`src/rtl/bf16_sigmoid_range_classify.sv`:
```
// bf16_sigmoid_range_classify
// Input stage of the bf16 sigmoid pipeline. It splits each bf16 operand into
// sign and magnitude and classifies the magnitude into a unit segment (0..5),
// a saturation region (6, |x| >= 6 including inf) or NaN (7). Results travel
// through a two-entry elastic pipeline (S1 -> S2). The block also keeps a
// saturating debug count of accepted saturated and NaN operands.
//
// Build option: define BF16_SIGMOID_FTZ_EN to flush subnormal operands to a
// zero magnitude (segment 0, sign kept). Without it, subnormals pass through
// unchanged and still classify as segment 0.

module bf16_sigmoid_range_classify #(
    parameter int SAT_CNT_W = 16
) (
    input  logic                 clk,
    input  logic                 rst,
    input  logic                 in_valid,
    output logic                 in_ready,
    input  logic [15:0]          in_data,
    output logic                 out_valid,
    input  logic                 out_ready,
    output logic                 out_sign,
    output logic [15:0]          out_abs,
    output logic [2:0]           out_seg,
    output logic                 out_sat,
    output logic                 out_nan,
    input  logic                 cnt_clear,
    output logic [SAT_CNT_W-1:0] sat_cnt
);

    // Segment thresholds 1.0 .. 6.0 as 15-bit magnitudes; slot 0 holds 1.0.
    // For non-NaN bf16 values the unsigned magnitude compare is monotonic in |x|.
    localparam int NUM_THRESH = 6;
    localparam logic [NUM_THRESH*15-1:0] THRESH_VEC = {
        15'h40C0,   // 6.0
        15'h40A0,   // 5.0
        15'h4080,   // 4.0
        15'h4040,   // 3.0
        15'h4000,   // 2.0
        15'h3F80    // 1.0
    };

    localparam logic [SAT_CNT_W-1:0] CNT_ONE = {{(SAT_CNT_W-1){1'b0}}, 1'b1};

    // ------------------------------------------------------------------
    // Operand field split
    // ------------------------------------------------------------------
    logic        in_sign;
    logic [14:0] in_mag;
    logic [7:0]  in_exp;
    logic [6:0]  in_man;
    logic        in_is_nan;

    assign in_sign   = in_data[15];
    assign in_mag    = in_data[14:0];
    assign in_exp    = in_data[14:7];
    assign in_man    = in_data[6:0];
    assign in_is_nan = (in_exp == 8'hFF) && (in_man != 7'd0);

    // ------------------------------------------------------------------
    // Thermometer of "magnitude >= threshold"; upper boundary wins
    // ------------------------------------------------------------------
    logic [NUM_THRESH-1:0] ge_vec;

    genvar gi;
    generate
        for (gi = 0; gi < NUM_THRESH; gi++) begin : g_thresh
            assign ge_vec[gi] = (in_mag >= THRESH_VEC[gi*15 +: 15]);
        end
    endgenerate

    logic [2:0]  cls_seg_next;
    logic [15:0] cls_abs_next;
    logic        cls_hit_next;

    // Segment index = highest threshold reached; NaN overrides everything.
    always_comb begin
        cls_seg_next = 3'd0;
        for (int i = 0; i < NUM_THRESH; i++) begin
            if (ge_vec[i]) begin
                cls_seg_next = 3'(i + 1);
            end
        end
        if (in_is_nan) begin
            cls_seg_next = 3'd7;
        end
    end

`ifdef BF16_SIGMOID_FTZ_EN
    logic in_is_sub;
    assign in_is_sub    = (in_exp == 8'h00) && (in_man != 7'd0);
    // Subnormals collapse to +0 magnitude; their segment is already 0.
    assign cls_abs_next = in_is_sub ? 16'h0000 : {1'b0, in_mag};
`else
    assign cls_abs_next = {1'b0, in_mag};
`endif

    // Segments 6 and 7 are exactly the codes with both upper bits set.
    assign cls_hit_next = cls_seg_next[2] & cls_seg_next[1];

    // ------------------------------------------------------------------
    // Elastic two-stage pipeline
    // ------------------------------------------------------------------
    logic        s1_valid_reg;
    logic        s1_sign_reg;
    logic [15:0] s1_abs_reg;
    logic [2:0]  s1_seg_reg;

    logic        s2_valid_reg;
    logic        s2_sign_reg;
    logic [15:0] s2_abs_reg;
    logic [2:0]  s2_seg_reg;

    logic        s2_load;
    logic        s1_load;
    logic        in_fire;

    // S2 frees up when empty or its entry is being taken; S1 frees up when
    // empty or its entry moves into S2. This gives full rate without bubbles.
    assign s2_load  = !s2_valid_reg || out_ready;
    assign s1_load  = !s1_valid_reg || s2_load;
    assign in_ready = !rst && s1_load;
    assign in_fire  = in_valid && in_ready;

    // S1: capture the classification of an accepted operand.
    always_ff @(posedge clk) begin
        if (rst) begin
            s1_valid_reg <= 1'b0;
            s1_sign_reg  <= 1'b0;
            s1_abs_reg   <= 16'h0000;
            s1_seg_reg   <= 3'd0;
        end else if (s1_load) begin
            s1_valid_reg <= in_valid;
            if (in_valid) begin
                s1_sign_reg <= in_sign;
                s1_abs_reg  <= cls_abs_next;
                s1_seg_reg  <= cls_seg_next;
            end
        end
    end

    // S2: output register; payload only changes when a real entry moves in,
    // so the outputs stay put while stalled.
    always_ff @(posedge clk) begin
        if (rst) begin
            s2_valid_reg <= 1'b0;
            s2_sign_reg  <= 1'b0;
            s2_abs_reg   <= 16'h0000;
            s2_seg_reg   <= 3'd0;
        end else if (s2_load) begin
            s2_valid_reg <= s1_valid_reg;
            if (s1_valid_reg) begin
                s2_sign_reg <= s1_sign_reg;
                s2_abs_reg  <= s1_abs_reg;
                s2_seg_reg  <= s1_seg_reg;
            end
        end
    end

    assign out_valid = s2_valid_reg;
    assign out_sign  = s2_sign_reg;
    assign out_abs   = s2_abs_reg;
    assign out_seg   = s2_seg_reg;
    assign out_sat   = (s2_seg_reg == 3'd6);
    assign out_nan   = (s2_seg_reg == 3'd7);

    // ------------------------------------------------------------------
    // Saturated/NaN event counter (debug)
    // ------------------------------------------------------------------
    logic [SAT_CNT_W-1:0] sat_cnt_reg;
    logic                 sat_cnt_full;

    assign sat_cnt_full = &sat_cnt_reg;

    // Count accepted saturated/NaN operands; clear wins, no wrap at the top.
    always_ff @(posedge clk) begin
        if (rst) begin
            sat_cnt_reg <= '0;
        end else if (cnt_clear) begin
            sat_cnt_reg <= '0;
        end else if (in_fire && cls_hit_next && !sat_cnt_full) begin
            sat_cnt_reg <= sat_cnt_reg + CNT_ONE;
        end
    end

    assign sat_cnt = sat_cnt_reg;

endmodule

```
`config.mk`:
```
export PLATFORM = asap7
export DESIGN_NAME = bf16_sigmoid_range_classify
export DESIGN_NICKNAME = d
export VERILOG_FILES = /design/src/rtl/bf16_sigmoid_range_classify.sv
export SDC_FILE = /design/constraint.sdc
export NUM_CORES = 1
export LEC_CHECK = 0
export BUFFER_PORTS_ARGS = -buffer_cell BUFx2_ASAP7_75t_R
export CELL_PAD_IN_SITES_DETAIL_PLACEMENT = 1
export CELL_PAD_IN_SITES_GLOBAL_PLACEMENT = 2
export CORE_ASPECT_RATIO = 1.75
export CORE_MARGIN = 3
export CORE_UTILIZATION = 32
export CORNER = TC
export CTS_BUF_LIST = BUFx4_ASAP7_75t_R BUFx8_ASAP7_75t_R
export DETAILED_ROUTE_END_ITERATION = 8
export PLACE_DENSITY = 0.85
export SYNTH_ARGS = -nofsm -noshare
export SYNTH_HDL_FRONTEND = slang
export SYNTH_SLANG_ARGS = --single-unit
```
`constraint.sdc`:
```
# times in ps, capacitances in fF
create_clock -name clk -period 270 [get_ports clk]
set_input_delay 0 -clock clk [delete_from_list [all_inputs] [get_ports clk]]
set_output_delay 0 -clock clk [all_outputs]
set_load 2 [all_outputs]
```
# After elaboration in Yosys (flattened, before gate mapping)

Index checks and enable logic that the tools add are counted.

Flip-flop bits (word level): 56
Latch bits: 0
Bits in writable memories: 0
Memory bits (read-only): 0
Input bits: 21
Output and inout port bits: 40
Word-level logic and storage cells: 43
Memories kept: 0

$add $sub $neg: 1
$mul: 0
Div/mod/pow operators: 0
Magnitude comparators: 6
Equal/unequal tests: 3
Shift operators: 0
Multiplexer cells: 7
Bitwise operators: 1
Reduce and logical (&&, ||, !) cells: 16

Operator list:

| cell                  | count |
|---|---|
| $ge 15x15->1 const B  | 5 |
| $mux 3                | 6 |
| $add 16x1->16 const B | 1 |
| $reduce_and 16->1     | 1 |
| $ge 15x14->1 const B  | 1 |
| $eq 8x8->1 const B    | 1 |
| $reduce_bool 7->1     | 1 |
| $eq 3x3->1 const B    | 2 |
| $logic_and 1x1->1     | 5 |
| $logic_not 1->1       | 4 |
| $reduce_and 2->1      | 2 |
| $logic_or 1x1->1      | 2 |
| $reduce_or 2->1       | 1 |
| $and 1x1->1           | 1 |
| $mux 1                | 1 |

# Logic depth before layout (Yosys ltp)

Gate-level depths: netlist of run 1.

Depth in word-level cells: 11
Mapped depth: 7
Mapped depth without buffers: 5

# Least setup slack after synthesis of run 1

No wires, ideal clock.

Path kind: reg2reg
Start point: reg sat_cnt_reg[9] (netlist: sat_cnt[9])
End point: reg sat_cnt_reg[14] (netlist: sat_cnt[14])
Setup time: 20.1 ps
Arrival time: 267.3 ps
Data required time: 249.9 ps
Setup slack: -17.5 ps
Stages on the path, launching flop included: 6
Path buffers: 0
Clock period less this slack: 287.5 ps
Path through: DFFHQNx1 > OR4x1 > OR5x1 > OR4x1 > NAND2x1 > AND3x2

Cells in the longest elaborated chain, start to end: 3
Elaborated cells between the ends (all ways): 4
Those cells by class: add/sub (1); reduce/logical (3)

Ends and longest elaborated chain:

| element                                               | line | source |
|---|---|---|
| start, declared                                       | 170  | `logic [SAT_CNT_W-1:0] sat_cnt_reg;` |
| start signal, assigned                                | 182  | `sat_cnt_reg <= sat_cnt_reg + CNT_ONE;` |
| branches (longest 3 deep; another with $add 16x1->16) | --   |  |

Several ways; the timed one is not identified.
A chain may end at the register's enable or synchronous reset.

# Final worst setup path of run 1

Start point: reg sat_cnt_reg[3] (netlist: sat_cnt[3])
End point: reg sat_cnt_reg[8] (netlist: sat_cnt[8])

Same word-level chain as after synthesis.

==> results of run 1 <==
## cell usage after synthesis (5+ instances only)
| cell | count | share of area, % |
|---|---|---|
| NOR2x1 | 5 | 1.2 |
| OAI21x1 | 10 | 3.2 |
| OR3x1 | 10 | 2.4 |
| OA21x2 | 5 | 1.4 |
| OR4x1 | 10 | 2.8 |
| OA211x2 | 44 | 14 |
| AND3x1 | 7 | 1.7 |
| AO21x1 | 5 | 1.2 |
| OR2x2 | 6 | 1.5 |
| INVx1 | 43 | 5.2 |
| DFFHQNx1 | 56 | 45 |
| NAND2x1 | 39 | 9.5 |
| BUFx2 | 14 | 2.8 |
## power by group through the flow
| stage | sequential (mW) | clock, mW | combinational (mW) |
|---|---|---|---|
| final | 0.265 | 0.126 | 0.0763 |
| after global routing | 0.266 | 0.134 | 0.0806 |
| after CTS | 0.265 | 0.128 | 0.0765 |
| after detailed placement | 0.276 | 0 | 0.0653 |
| after global placement | 0.276 | 0 | 0.0648 |
| after floorplan | 0.275 | 0 | 0.0435 |
## through the flow
step	setup slack [ps]	setup TNS (ps)
2_1_floorplan	-15.9	-18.3
5_1_grt	-2.80	-6.47
3_5_place_dp	-9.92	-10.4
3_3_place_gp	-5.52	-5.52
4_1_cts	2.17	0
6_report	4.12	0
## worst paths after layout
kind,start,end,slack (ps),cells past startpoint
worst max-delay path,sat_cnt[3]$_SDFFE_PP0P_,sat_cnt[8]$_SDFFE_PP0P_,4,5
worst min-delay path,in_data[4],s1_abs_reg[4]$_SDFFE_PP0P_,2,4
worst max register to register,sat_cnt[3]$_SDFFE_PP0P_,sat_cnt[8]$_SDFFE_PP0P_,4,5
worst min register to register,sat_cnt[15]$_SDFFE_PP0P_,sat_cnt[15]$_SDFFE_PP0P_,65,1
## repair_timing
item                                    4_1_cts  5_1_grt
setup buffers                                 1        2
hold endpoints to repair                     25        1
pin swaps                                     2        7
gates resized for setup                       1        0
hold buffers                                 45        1
endpoints found under the setup margin        1        7
## cell type report
| cell class | count | share of cell area (%) |
|---|---|---|
| Multi-Input combinational cell | 158 | 33.6 |
| Sequential cell | 56 | 33.3 |
| Timing Repair Buffer | 136 | 21.5 |
| Tap cell | 102 | 6.07 |
| Inverter | 43 | 3.84 |
| Clock buffer | 6 | 1.25 |
| Clock inverter | 2 | 0.387 |
| Tie cell | 1 | 0.0892 |
## worst reg2reg max path: cells and delay by family (launching register included)
kind,cells,stage delay [ps]
xor+xnor,1,37
flops,1,58
simple gates,4,163
## metal layers
layer | track usage, % | up-vias | wire [um]
M5 | 1.52 | 0 | 42
M2 | 5.82 | 1495 | 277
M7 | 0 | - | 0
M3 | 9.26 | 125 | 506
M6 | 0 | 0 | 0
M4 | 2.42 | 36 | 101
M1 | - | 1183 | -
## cell families after synthesis
group	share of synthesized area (%)
xor gates and xnor gates	0.894
AOI/OAI and AO/OA	22.6
buffers and inverters	8.57
other	0.122
and+or+nand+nor	22.3
DFF	45.5
==> impl_metrics.csv, run 1 <==
group,metric,value,unit
cells_and_area,multi_input_area,16.5,sq um
clock_tree,clkLatencyLatePin,61,ps
die,rows,51,
cells_and_area,fin_util,44.9,%
setup_path,worstSetupPathType,"register to register",
cells_and_area,final_common_cell,"BUFx2",
setup_path,start_kind,"register",
drt,drc_errors,0,
sta,period_needed,266,ps
drt,vias_per_cell,5.63,
sta,rsz0062_at_grt,"true",
yosys,synth_area,35.9,sq um
pwr,power_switching,0.126,mW
clock_tree,numCtsBuffers,5,
setup_path,cpMaxStageDelayCell,"OR4x2",
pwr,power,0.468,mW
pwr,power_switching_share,26.9,%
clock_tree,htree_levels,2,
cells_and_area,nets,422,
die,die-width,14.0,um
cells_and_area,stdcell_count,504,
pwr,power_leakage,45.1,nW
setup_path,crit_family,"simple AND/OR/NAND/NOR gates",
cells_and_area,layout.area.seq,16.3,sq um
yosys,async_flop_share,0,%
setup_path,cpPeakStageDelay,59,ps
global_route,grt_pass1_vias,2919,
placed_design,numPortBuffers,59,
cells_and_area,diodes,0,
sta,setup_viol,0,
pwr,seqPwrFrac,56.7,%
placed_design,dp_hpwl,707,um
cells_and_area,drive_gt1_share,51.5,%
cells_and_area,design_area,49.0,sq um
placed_design,dp_cells,447,
yosys,ys_seq_area_share,45.5,%
pwr,internal_power,0.342,mW
global_route,grt_pass1_wl,1420,um
sta,slew_headroom,63.0,%
yosys,synth_seq_cells,56,
sta,fin_crit_sh,98.5,%
sta,whs,2.16,ps
drt,postRouteAntennaNets,0,
setup_path,worstPathMaxFanout,8,
drt,first_iter_violations,49,
die,num_io_pins,61,
yosys,synth_cells,274,
sta,maxSlewViolCount,0,
placed_design,gp_congestion,0.528,
cells_and_area,fillers,753,
sta,hold_viol_final,0,
clock_tree,cts_sinks,56,
pwr,p_comb_share,16.3,%
job,max_cap_violations,0,
drt,drt-total-wl,927,um
setup_path,crit_required,321,ps
min_path,hold_class,"input pin to register",
die,die_h,20.0,um
setup_path,crit_arrival,316,ps
pwr,peakVddDrop,0.00242,V
sta,worstMarginPinSlew,118,ps
drt,firstDrtPassIters,2,
yosys,ys.flop_type,"DFFHQNx1",
clock_tree,cts_max_path_buffers,2,
drt,vias,2839,
die,start_util,32.8,%
setup_path,endpoint_kind,"register",
setup_path,cp_cell_sequence,"OR4x1, OR3x1, OR4x2, XNOR2x2, AND2x2",
global_route,grt_overflow,0,
clock_tree,cts_root_buf,"BUFx4",
cells_and_area,largest_register_ffs,16,
cells_and_area,area_growth,36.6,%
global_route,grt_usage,3.94,%
drt,wl_per_cell,1.84,um
cells_and_area,final_cell_mix,"BUFx2, DFFHQNx1, OA211x2",
clock_tree,cts_tree,"built",
sta,fmax,3760,MHz
clock_tree,clk_pin_slew,33,ps
pwr,pwr-share-clk,27.0,%
yosys,synth_nets,295,
yosys,synth_cell_type_count,24,
setup_path,crit_buf_inv,0,
die,core_region_area,109,sq um
run_status,outcome,"finished, final reports clean",
placed_design,post_dp_cell_area,44.6,sq um
sta,finalClockSkew,4.76,ps
pwr,power_density,9540,nW/um^2
die,die-area,280,sq um
global_route,grt_max_degree,39,
yosys,avgSynthCellArea,0.131,sq um
yosys,synth-warning-count,1,
(Power assumes the default switching activity.)
==> run 2: changes to the inputs <==
--- a/config.mk
+++ b/config.mk
@@ -15,6 +15,8 @@
 export CTS_BUF_LIST = BUFx4_ASAP7_75t_R BUFx8_ASAP7_75t_R
 export DETAILED_ROUTE_END_ITERATION = 8
 export PLACE_DENSITY = 0.85
+export SETUP_SLACK_MARGIN = 5.0
+export SLEW_MARGIN = 10
 export SYNTH_ARGS = -nofsm -noshare
 export SYNTH_HDL_FRONTEND = slang
 export SYNTH_SLANG_ARGS = --single-unit
==> impl_metrics.csv, run 2 (synthesized netlist as in run 1, its figures left out) <==
group,metric,value,unit
drt,drc_errors,0,
drt,dr_wl_m3,472,um
setup_path,worstSetupPathType,"register to register",
sta,maxSlewViolCount,0,
placed_design,gp_congestion,0.516,
placed_design,numPortBuffers,59,
global_route,grt_pass1_wl,1400,um
global_route,grt_max_degree,39,
sta,hold_viol_final,0,
drt,first_iter_violations,66,
sta,whs,2.35,ps
cells_and_area,final_common_cell,"BUFx2",
setup_path,worstPathMaxFanout,8,
drt,postRouteAntennaNets,0,
clock_tree,cts_tree,"built",
min_path,hold_class,"input pin to register",
clock_tree,cts_sinks,56,
sta,finalClockSkew,3.62,ps
cells_and_area,nets,424,
sta,worstMarginPinSlew,85.1,ps
sta,rsz0062_at_grt,"true",
sta,fin_ws,-1.61,ps
setup_path,endpoint_kind,"register",
setup_path,start_kind,"register",
die,num_io_pins,61,
die,die-area,280,sq um
die,die_h,20.0,um
drt,firstDrtPassIters,2,
sta,setup_viol,1,
cells_and_area,fin_util,45.1,%
cells_and_area,area_growth,37.2,%
cells_and_area,diodes,0,
drt,routed-wl-m4,107,um
die,die-width,14.0,um
setup_path,crit_required,319,ps
die,start_util,32.8,%
drt,wl_per_cell,1.80,um
drt,wl_m2,283,um
sta,slew_headroom,73.4,%
pwr,power_leakage,45.7,nW
die,rows,51,
clock_tree,htree_levels,2,
drt,vias_per_cell,5.55,
cells_and_area,largest_register_ffs,16,
clock_tree,cts_max_path_buffers,2,
run_status,outcome,"complete, but fails checks",
job,max_cap_violations,0,
setup_path,timing.rr.start,"sat_cnt[5]$_SDFFE_PP0P_",
drt,drt-total-wl,909,um
global_route,grt_usage,3.87,%
setup_path,crit_arrival,321,ps
sta,finalSetupTns,-1.61,ps
drt,vias,2806,
placed_design,dp_hpwl,709,um
pwr,power_density,9570,nW/um^2
clock_tree,clkLatencyLatePin,60,ps
setup_path,rrSetupSlack,-2,ps
pwr,peakVddDrop,0.00299,V
cells_and_area,drive_gt1_share,51.7,%
clock_tree,numCtsBuffers,5,
run_status,violations,"negative setup slack",
die,core_region_area,109,sq um
min_path,hold_start,"rst",
clock_tree,cts_root_buf,"BUFx4",
global_route,grt_pass1_vias,2869,
clock_tree,clk_pin_slew,31,ps
setup_path,startpoint,"sat_cnt[5]$_SDFFE_PP0P_",
sta,fmax,3680,MHz
sta,fin_crit_sh,101,%
sta,period_needed,272,ps
cells_and_area,final_cell_mix,"BUFx2, DFFHQNx1, OA211x2",
global_route,grt_overflow,0,
[run 2: worst paths after layout]
check / end / cells after the start
setup / recovery: sat_cnt[8]$_SDFFE_PP0P_ / 5
setup reg to reg: sat_cnt[8]$_SDFFE_PP0P_ / 5
hold / removal: sat_cnt[15]$_SDFFE_PP0P_ / 5
hold reg to reg: sat_cnt[15]$_SDFFE_PP0P_ / 1
[run 2: power by group]
part           total, mW  leakage (nW)  switching [mW]  internal (mW)
sequential         0.265          12.5         0.00731          0.258
clock              0.131          1.04          0.0806         0.0503
combinational     0.0757          32.1          0.0362         0.0394
total              0.472          45.7           0.124          0.348
[run 2: critical path, cell delays in order (launching register included)]
cell and delay (ps):
DFFHQNx1 58, OR4x1 54, OR3x1 35, OR4x2 60
XNOR2x2 35, AND2x2 19
[run 2: cell type report]
class                   instances  area (sq um)
fillers                       755          60.0
flip-flops and latches         56          16.3
clock inverters                 2         0.175
inverters                      43          1.88
multi-input cells             158          16.5
clock buffers                   6         0.685
well taps                     102          2.97
tie cells                       1        0.0437
repair buffers                138          10.7
[run 2: timing repair]
action                     in CTS  in global routing
gates resized for setup         1                  0
setup buffers                   2                  3
hold endpoints to repair       26                  0
pin swaps                       5                 14
setup endpoints to repair       6                 12
hold buffers                   46                  0
[run 2: per-layer routing]
metal	up-vias	share of wire [%]	GRT usage, %
M5	2	5.1	1.59
M1	1187	-	-
M6	2	0	0
M2	1493	31	6.03
M4	34	12	2.69
M7	-	0	0
M3	88	52	8.49
[run 2: per-stage QoR]
stage                     power [mW]  setup slack, ps  instance area [sq um]  std cells
after global routing           0.487            -8.06                   49.3        506
after global placement         0.340            -6.39                   44.7        448
final                          0.472            -1.61                   49.3        506
after CTS                      0.475            -1.01                   49.1        504
after floorplan                0.319            -15.2                   35.9        274
after detailed placement       0.341            -11.4                   44.7        448
==> run 3: changes to the inputs <==
--- a/config.mk
+++ b/config.mk
@@ -15,6 +15,7 @@
 export CTS_BUF_LIST = BUFx4_ASAP7_75t_R BUFx8_ASAP7_75t_R
 export DETAILED_ROUTE_END_ITERATION = 8
 export PLACE_DENSITY = 0.85
+export RECOVER_POWER = 25
 export SETUP_SLACK_MARGIN = 5.0
 export SLEW_MARGIN = 10
 export SYNTH_ARGS = -nofsm -noshare
==> impl_metrics.csv, run 3 (synthesized netlist as in run 1, its figures left out) <==
group,metric,value,unit
sta,fmax,3680,MHz
die,core_region_area,109,sq um
cells_and_area,diodes,0,
sta,finalClockSkew,3.62,ps
placed_design,dp_hpwl,709,um
pwr,power_density,9580,nW/um^2
setup_path,endpoint_kind,"register",
sta,finalSetupTns,-1.61,ps
drt,drc_errors,0,
drt,first_iter_violations,63,
die,die-area,280,sq um
cells_and_area,final_cell_mix,"BUFx2, DFFHQNx1, OA211x2",
clock_tree,htree_levels,2,
sta,setup_viol,1,
setup_path,r2r_cells,5,
min_path,hold_class,"input pin to register",
drt,dr_wl_m3,472,um
drt,wl_per_cell,1.80,um
die,die_h,20.0,um
cells_and_area,fillers,755,
setup_path,rr_endpoint,"sat_cnt[8]$_SDFFE_PP0P_",
min_path,hold_start,"rst",
sta,hold_viol_final,0,
global_route,grt_usage,3.87,%
clock_tree,cts_sinks,56,
drt,drt-total-wl,909,um
global_route,grt_max_degree,39,
pwr,peakVddDrop,0.00299,V
job,max_cap_violations,0,
drt,vias,2804,
pwr,power_leakage,45.6,nW
min_path,hold_end,"sat_cnt[15]$_SDFFE_PP0P_",
setup_path,rrSetupSlack,-2,ps
setup_path,worstPathMaxFanout,8,
global_route,grt_pass1_vias,2869,
cells_and_area,largest_register_ffs,16,
clock_tree,cts_root_buf,"BUFx4",
drt,routed-wl-m4,107,um
setup_path,start_kind,"register",
sta,period_needed,272,ps
clock_tree,clk_pin_slew,31,ps
global_route,grt_overflow,0,
placed_design,gp_congestion,0.516,
cells_and_area,nets,424,
clock_tree,cts_tree,"built",
die,start_util,32.8,%
sta,fin_crit_sh,101,%
sta,fin_ws,-1.61,ps
sta,rsz0062_at_grt,"true",
global_route,grt_pass1_wl,1400,um
cells_and_area,final_common_cell,"BUFx2",
drt,firstDrtPassIters,2,
clock_tree,clkLatencyLatePin,60,ps
drt,wl_m2,283,um
sta,slew_headroom,73.4,%
clock_tree,numCtsBuffers,5,
die,die-width,14.0,um
cells_and_area,area_growth,37.2,%
sta,worstMarginPinSlew,85.1,ps
sta,maxSlewViolCount,0,
setup_path,timing.rr.start,"sat_cnt[5]$_SDFFE_PP0P_",
drt,vias_per_cell,5.54,
cells_and_area,fin_util,45.0,%
die,num_io_pins,61,
pwr,power,0.472,mW
die,rows,51,
setup_path,crit_required,319,ps
min_path,min_path_cells,5,
clock_tree,cts_max_path_buffers,2,
setup_path,crit_arrival,321,ps
run_status,violations,"negative setup slack",
placed_design,dp_slack,-11.4,ps
drt,postRouteAntennaNets,0,
run_status,outcome,"complete, but fails checks",
cells_and_area,drive_gt1_share,51.7,%
setup_path,worstSetupPathType,"register to register",
placed_design,numPortBuffers,59,
[run 3: how the worst max path moves through the flow]
stage,start,endpoint
after global placement,sat_cnt[6]$_SDFFE_PP0P_,sat_cnt[8]$_SDFFE_PP0P_
final,sat_cnt[5]$_SDFFE_PP0P_,sat_cnt[8]$_SDFFE_PP0P_
after detailed placement,sat_cnt[6]$_SDFFE_PP0P_,sat_cnt[8]$_SDFFE_PP0P_
after floorplan,sat_cnt[9]$_SDFFE_PP0P_,sat_cnt[14]$_SDFFE_PP0P_
after global routing,sat_cnt[3]$_SDFFE_PP0P_,sat_cnt[8]$_SDFFE_PP0P_
after CTS,sat_cnt[3]$_SDFFE_PP0P_,sat_cnt[8]$_SDFFE_PP0P_
[run 3: cell type report]
cell class	instances	area, sq um	share of cell area (%)
Clock buffer	6	0.685	1.39
Clock inverter	2	0.175	0.355
Inverter	43	1.88	3.82
Multi-Input combinational cell	158	16.5	33.4
Sequential cell	56	16.3	33.2
Tap cell	102	2.97	6.04
Tie cell	1	0.0437	0.0888
Timing Repair Buffer	138	10.7	21.7
[run 3: repair_timing]
item | CTS | global route
hold buffers | 46 | 0
resized for setup | 1 | 0
pin swaps | 5 | 14
setup buffers | 2 | 3
endpoints found under the setup margin | 6 | 12
endpoints found under the hold margin | 26 | 0
[run 3: worst max-delay path, cell delays in order, from the launching register on]
cell and delay, ps:
DFFHQNx1 58, OR4x1 54, OR3x1 35, OR4x2 60, XNOR2x2 35, AND2x2 19
[run 3: report_power, final]
part	internal [mW]	switching [mW]	leakage [nW]	total, mW
clock network	0.0503	0.0806	1.04	0.131
logic	0.0393	0.0362	32.0	0.0756
registers	0.258	0.00730	12.5	0.265
[run 3: metrics by stage]
step                      hold slack (ps)  cells  cell area, sq um
after floorplan                     -4.31    274              35.9
after global placement               17.3    448              44.7
after detailed placement             17.7    448              44.7
final                                2.35    506              49.2
after global routing                0.954    506              49.2
after CTS                           0.185    504              49.1
[run 3: metal layers]
layer / GRT usage (%) / vias up / part of all wire (%)
M3: 8.49 / 88 / 52
M4: 2.69 / 34 / 12
M5: 1.59 / 2 / 5.1
M1: - / 1187 / -
M6: 0 / 2 / 0
M2: 6.03 / 1491 / 31
M7: 0 / - / 0
